`config.mk`:
```
export PLATFORM = ihp-sg13g2
export DESIGN_NAME = fetch_queue
export DESIGN_NICKNAME = d
export VERILOG_FILES = /design/src/rtl/fetch_queue.sv
export SDC_FILE = /design/constraint.sdc
export NUM_CORES = 2
export LEC_CHECK = 0
export ABC_AREA = 1
export BUFFER_PORTS_ARGS = -buffer_cell sg13g2_buf_2
export CAP_MARGIN = 0
export CELL_PAD_IN_SITES_DETAIL_PLACEMENT = 1
export CELL_PAD_IN_SITES_GLOBAL_PLACEMENT = 1
export CORE_MARGIN = 20
export CORE_UTILIZATION = 35
export CTS_BUF_LIST = sg13g2_buf_16
export DETAILED_ROUTE_END_ITERATION = 16
export GPL_TIMING_DRIVEN = 0
export PLACE_DENSITY = 0.66
export SLEW_MARGIN = 20
export SYNTH_ARGS = -nofsm -noshare
export SYNTH_HDL_FRONTEND = slang
export SYNTH_SLANG_ARGS = --single-unit
```
`constraint.sdc`:
```
create_clock -name clk -period 21.8 [get_ports clk]
set_clock_uncertainty 0.2 [all_clocks]
set_input_delay 2.18 -clock clk [delete_from_list [all_inputs] [get_ports clk]]
set_output_delay 2.18 -clock clk [all_outputs]
set_load 0.02 [all_outputs]
```
`src/rtl/fetch_queue.sv`:
```
// Dual-wide IF->ID instruction queue: circular buffer taking 0-2 fetched
// instructions per cycle and presenting the two oldest to decode in program order.
module fetch_queue #(
    parameter int DEPTH    = 8,
    parameter int PC_WIDTH = 32,
    parameter int ILEN     = 32
) (
    input  logic                       clk,
    input  logic                       rst,
    input  logic                       flush,
    input  logic                       enq_valid_0,
    input  logic                       enq_valid_1,
    input  logic [PC_WIDTH-1:0]        enq_pc_0,
    input  logic [PC_WIDTH-1:0]        enq_pc_1,
    input  logic [ILEN-1:0]            enq_instr_0,
    input  logic [ILEN-1:0]            enq_instr_1,
    input  logic                       enq_pred_taken,
    input  logic [PC_WIDTH-1:0]        enq_pred_target,
    output logic                       enq_ready,
    output logic                       deq_valid_0,
    output logic                       deq_valid_1,
    output logic [PC_WIDTH-1:0]        deq_pc_0,
    output logic [PC_WIDTH-1:0]        deq_pc_1,
    output logic [ILEN-1:0]            deq_instr_0,
    output logic [ILEN-1:0]            deq_instr_1,
    output logic                       deq_pred_taken_0,
    output logic                       deq_pred_taken_1,
    output logic [PC_WIDTH-1:0]        deq_pred_target_0,
    output logic [PC_WIDTH-1:0]        deq_pred_target_1,
    input  logic [1:0]                 deq_count,
    output logic [$clog2(DEPTH):0]     count
);

    localparam int AW = $clog2(DEPTH);
    localparam int CW = AW + 1;

    logic [PC_WIDTH-1:0] pc_q     [DEPTH];
    logic [ILEN-1:0]     instr_q  [DEPTH];
    logic                ptaken_q [DEPTH];
    logic [PC_WIDTH-1:0] ptgt_q   [DEPTH];

    logic [AW-1:0] head_q, head_d, tail_q, tail_d;
    logic [AW-1:0] head_nx, wr1_idx;
    logic [CW-1:0] count_q, count_d;
    logic [CW-1:0] n_enq, n_deq, deq_req;
    logic          enq_fire, wr0_en, wr1_en;

    // Credit is taken from the registered occupancy only, so deq_count never
    // reaches the IF stall path combinationally.
    assign enq_ready = count_q <= CW'(DEPTH - 2);
    assign enq_fire  = enq_ready && !flush;
    assign wr0_en    = enq_fire && enq_valid_0;
    assign wr1_en    = enq_fire && enq_valid_1;
    // Slot 1 is compacted onto tail when slot 0 is empty.
    assign wr1_idx   = tail_q + AW'(wr0_en);
    assign head_nx   = head_q + AW'(1);

    // NOTE: every always_comb output gets a default before any branch, so no latch is inferred.
    always_comb begin
        n_enq   = CW'(wr0_en) + CW'(wr1_en);
        deq_req = (deq_count == 2'd3) ? CW'(2) : CW'(deq_count);
        n_deq   = (deq_req > count_q) ? count_q : deq_req;
        head_d  = head_q + AW'(n_deq);
        tail_d  = tail_q + AW'(n_enq);
        count_d = count_q + n_enq - n_deq;
        if (flush) begin
            head_d  = '0;
            tail_d  = '0;
            count_d = '0;
        end
    end

    // NOTE: sequential state uses non-blocking assignments only; storage is
    // deliberately reset here because the cleared deq_* data is visible after reset.
    always_ff @(posedge clk or posedge rst) begin
        if (rst) begin
            head_q  <= '0;
            tail_q  <= '0;
            count_q <= '0;
            for (int i = 0; i < DEPTH; i++) begin
                pc_q[i]     <= '0;
                instr_q[i]  <= '0;
                ptaken_q[i] <= 1'b0;
                ptgt_q[i]   <= '0;
            end
        end else begin
            head_q  <= head_d;
            tail_q  <= tail_d;
            count_q <= count_d;
            if (wr0_en) begin
                pc_q[tail_q]     <= enq_pc_0;
                instr_q[tail_q]  <= enq_instr_0;
                ptaken_q[tail_q] <= enq_pred_taken;
                ptgt_q[tail_q]   <= enq_pred_target;
            end
            // The predictor only annotates slot 0; slot 1 carries no prediction.
            if (wr1_en) begin
                pc_q[wr1_idx]     <= enq_pc_1;
                instr_q[wr1_idx]  <= enq_instr_1;
                ptaken_q[wr1_idx] <= 1'b0;
                ptgt_q[wr1_idx]   <= '0;
            end
        end
    end

    assign count             = count_q;
    assign deq_valid_0       = count_q >= CW'(1);
    assign deq_valid_1       = count_q >= CW'(2);
    assign deq_pc_0          = pc_q[head_q];
    assign deq_pc_1          = pc_q[head_nx];
    assign deq_instr_0       = instr_q[head_q];
    assign deq_instr_1       = instr_q[head_nx];
    assign deq_pred_taken_0  = ptaken_q[head_q];
    assign deq_pred_taken_1  = ptaken_q[head_nx];
    assign deq_pred_target_0 = ptgt_q[head_q];
    assign deq_pred_target_1 = ptgt_q[head_nx];

    // Decode may never consume more than is presented; the hardware clamps anyway.
    deq_count_legal: assert property (@(posedge clk) disable iff (rst)
        !flush |-> (deq_count != 2'd3 && CW'(deq_count) <= count_q))
        else $error("fetch_queue: illegal deq_count %0d with count %0d", deq_count, count_q);

endmodule

```
==> tab_implementation.tex <==
\begin{tabular}{lr}
\hline
Metric & Value \\
\hline
\multicolumn{2}{l}{\textbf{Outcome}} \\
Run status & complete, but fails checks \\
Failing checks & fanout limit \\
\multicolumn{2}{l}{\textbf{STA}} \\
Final worst path period need & 6.08 ns \\
Setup slack of the critical path after layout & 15.72 ns \\
RSZ-0062 raised after global routing & no \\
Slew at the pin closest to its max-slew limit & 0.758 ns \\
Count of pins over their slew limit & 0 \\
Final Cycle Share & 27.9\% \\
Final Hold Fails & 0 \\
Endpoints failing setup & 0 \\
Highest clock rate & 165 MHz \\
Max\_slew headroom & 69.8\% \\
Number of max-fanout violations in the final report & 2 \\
\multicolumn{2}{l}{\textbf{Job}} \\
Max Cap Violations & 0 \\
\multicolumn{2}{l}{\textbf{Floorplanning}} \\
Starting utilization of the core area & 35.5\% \\
Row count & 127 \\
Die outline width & 526 um \\
Number of tap cells added at floorplan & 0 \\
Number of I/O pins & 369 \\
Core outline area & 233000 sq um \\
Die Height & 526 um \\
Total Die Area & 277000 sq um \\
\multicolumn{2}{l}{\textbf{Worst hold path}} \\
Worst hold path endpoint & ptgt\_q[192]\$\_DFF\_PP0\_ \\
Class of the most critical hold timing path & flip-flop to flip-flop \\
Hold Crit Start & ptgt\_q[192]\$\_DFF\_PP0\_ \\
Worst Hold Path Cells & 2 \\
\multicolumn{2}{l}{\textbf{Global routing}} \\
Vias in the first global route & 50300 \\
Total Routing Usage GR & 18.5\% \\
Number of antenna violations at the first check in global routing & 14 \\
GRT overflow & 0 \\
Global-route wire length before repair & 538000 um \\
Pin count of the biggest net entering global routing & 17 \\
\multicolumn{2}{l}{\textbf{Synth}} \\
Post-synthesis sequential area ratio & 46.5\% \\
Yosys warning total & 1 \\
Leading cell types by total area after synthesis & sg13g2\_dfrbpq\_1 47\%, sg13g2\_a22oi\_1 10\%, sg13g2\_o21ai\_1 8.8\% \\
Instance count of the mapped netlist & 5522 \\
Synth Net Count & 5690 \\
Average cell area after synthesis & 15.0 sq um \\
Distinct cell type count of the synthesized netlist & 31 \\
Post-synthesis cell type with the largest combined area & sg13g2\_dfrbpq\_1 \\
Mapped Area & 82800 sq um \\
Flop and latch count out of synthesis & 786 \\
Area fraction of the dominant cell type after synthesis & 46.5\% \\
\multicolumn{2}{l}{\textbf{Detailed routing}} \\
Total vias in the final route & 53300 \\
Number of vias per cell after detailed routing & 8.24 \\
Post-DRT Antenna Nets & 0 \\
Detailed-routing wirelength on Metal2 & 160000 um \\
Routed wirelength normalized by instance count & 64.0 um \\
Routed wire length on Metal3 & 193000 um \\
Number of iterations in the first detailed-routing pass & 5 \\
Number of DRC violations after detailed routing & 0 \\
Amount of wire on Metal4 after detailed routing & 50700 um \\
Violation count after the first detailed-route iteration & 6512 \\
Routed Wire Length & 414000 um \\
\multicolumn{2}{l}{\textbf{Clock network}} \\
CTS clock-pin slew for the worst setup and hold paths & 0.03 ns \\
Total clock buffers created by CTS & 116 \\
CTS tree & done \\
Cell at the root of the clock tree & sg13g2\_buf\_16 \\
Max Buffers Root-to-Sink & 3 \\
Clk sinks & 786 \\
Worst-skew pair later-pin latency & 0.37 ns \\
Setup bufs post-CTS & 0 \\
Post-CTS Resized & 0 \\
Hold buffer count at cts & 0 \\
Clock H-tree levels & 4 \\
\multicolumn{2}{l}{\textbf{Critical path}} \\
Worst Path Max Fanout & 8 \\
Startpoint kind of the worst setup timing path & flip-flop \\
FF-to-FF Start & count[2]\$\_DFF\_PP0\_ \\
Worst reg2reg endpoint & instr\_q[50]\$\_DFF\_PP0\_ \\
Kind of capture point of the worst setup path & output pin \\
Worst reg-to-reg path cell count & 15 \\
Data required time at the worst endpoint & 19.42 ns \\
Reg2reg setup slack & 18.85 ns \\
CP arrival & 3.70 ns \\
Setup Crit Path Kind & flip-flop to output pin \\
\multicolumn{2}{l}{\textbf{Place}} \\
Post-detail-place hpwl & 326000 um \\
Buffers on Ports & 206 \\
Worst slack after detailed placement & 16.27 ns \\
Global placer's final weighted congestion & 0.545 \\
\multicolumn{2}{l}{\textbf{Cells and area}} \\
Net count of the finished layout & 6613 \\
Syn-to-layout area delta & 14.7\% \\
Fraction of final layout cells with drive strength greater than 1 & 11.5\% \\
\multicolumn{2}{l}{\textbf{Power and ir drop}} \\
Overall power after layout & 0.00698 W \\
Static leakage & 8660 nW \\
Total power density per cell area & 73.6 nW/um\^{}2 \\
Worst vdd rail ir drop & 3220 uV \\
\hline
\end{tabular}
layout make-up:
cell class / instances / area, sq um
Antenna cell: 4 / 21.8
Buffer: 673 / 8010
Clock buffer: 130 / 5900
Fill cell: 16400 / 138000
Inverter: 703 / 3880
Multi-Input combinational cell: 3360 / 32400
Sequential cell: 786 / 38500
Timing Repair Buffer: 805 / 6220
worst max-delay path: stages, from the launching register on:
cell             delay [ns]
sg13g2_dfrbpq_1        0.18
sg13g2_buf_2           0.09
sg13g2_buf_1           0.22
sg13g2_inv_1           0.09
sg13g2_buf_1           0.11
sg13g2_buf_1           0.43
sg13g2_buf_2           0.26
sg13g2_buf_1           0.33
sg13g2_buf_1           0.38
sg13g2_buf_1           0.50
sg13g2_a21oi_1         0.10
sg13g2_a22oi_1         0.38
sg13g2_buf_2           0.21
layer usage:
layer / up-vias / track usage [%] / share of wire (%)
Metal1: 21900 / - / -
Metal2: 26300 / 37.6 / 39
Metal3: 4479 / 31.7 / 47
Metal4: 548 / 4.45 / 12
Metal5: - / 0.925 / 2.4
metrics by stage:
stage	hold WS [ns]	instance area, sq um	setup TNS [ns]	util, %	std cells
final	0.111	94900	0	40.7	6461
after global routing	0.123	94900	0	40.7	6460
after CTS	0.108	94900	0	40.7	6457
after detailed placement	0.100	89000	0	38.2	6327
after global placement	0.0903	84600	-558.22	36.3	5728
after floorplan	0.0758	82800	0	-	5522
power by group:
part	internal, W	switching (W)	total [W]
clock network	0.000865	0.000498	0.00137
registers	0.00259	0.000239	0.00283
logic	0.000822	0.00196	0.00278
total	0.00428	0.00270	0.00698
sequential cells by signal, summed over array words and instances (netlist names):
| signal | count |
|---|---|
| count | 4 |
| head_q | 3 |
| instr_q | 256 |
| pc_q | 256 |
| ptaken_q | 8 |
| ptgt_q | 256 |
| tail_q | 3 |
synth_stat cells (all sizes together):
master  number
and2         6
nand2      203
inv        703
nor3         8
a22oi      769
a21o        23
nor2       517
nand3        8
a21oi      597
a221oi     209
nor4        61
dfrbpq     786
nor2b       38
buf        673
nand3b       1
or2         13
nand2b       6
o21ai      807
and3        93
xnor2        1
layout by cell type, fill, tap and decap left out, drive strengths merged:
master,count
nor2b,38
nand3,8
nand2b,6
or2,13
a21oi,597
buf,1608
nor2,517
and3,93
dfrbpq,786
nor4,61
nand2,203
a221oi,209
o21ai,807
nand3b,1
xnor2,1
inv,703
a22oi,769
a21o,23
antennanp,4
nor3,8
and2,6
worst max path at each step:
stage	depth (start not counted)	slack, ns	from	endpoint
final	12	15.72	head_q[2]$_DFF_PP0_	deq_instr_0[31]
after global routing	12	15.57	head_q[2]$_DFF_PP0_	deq_instr_0[31]
after CTS	12	15.77	head_q[2]$_DFF_PP0_	deq_instr_0[31]
after detailed placement	12	16.27	head_q[2]$_DFF_PP0_	deq_instr_0[31]
after global placement	2	-1.63	rst	ptgt_q[146]$_DFF_PP0_
after floorplan	1	6.04	rst	count[0]$_DFF_PP0_
cells by family (layout without fill, tap and decap cells):
family | after synthesis | count (layout) | synth area share [%]
flops | 786 | 786 | 46.5
other cells | 0 | 4 | 0
xor+xnor | 1 | 1 | 0.0175
buf+inv | 1376 | 2311 | 14.4
compound gates | 2405 | 2405 | 29.5
simple gates | 954 | 954 | 9.54
Power figures use the tool's default switching activity.
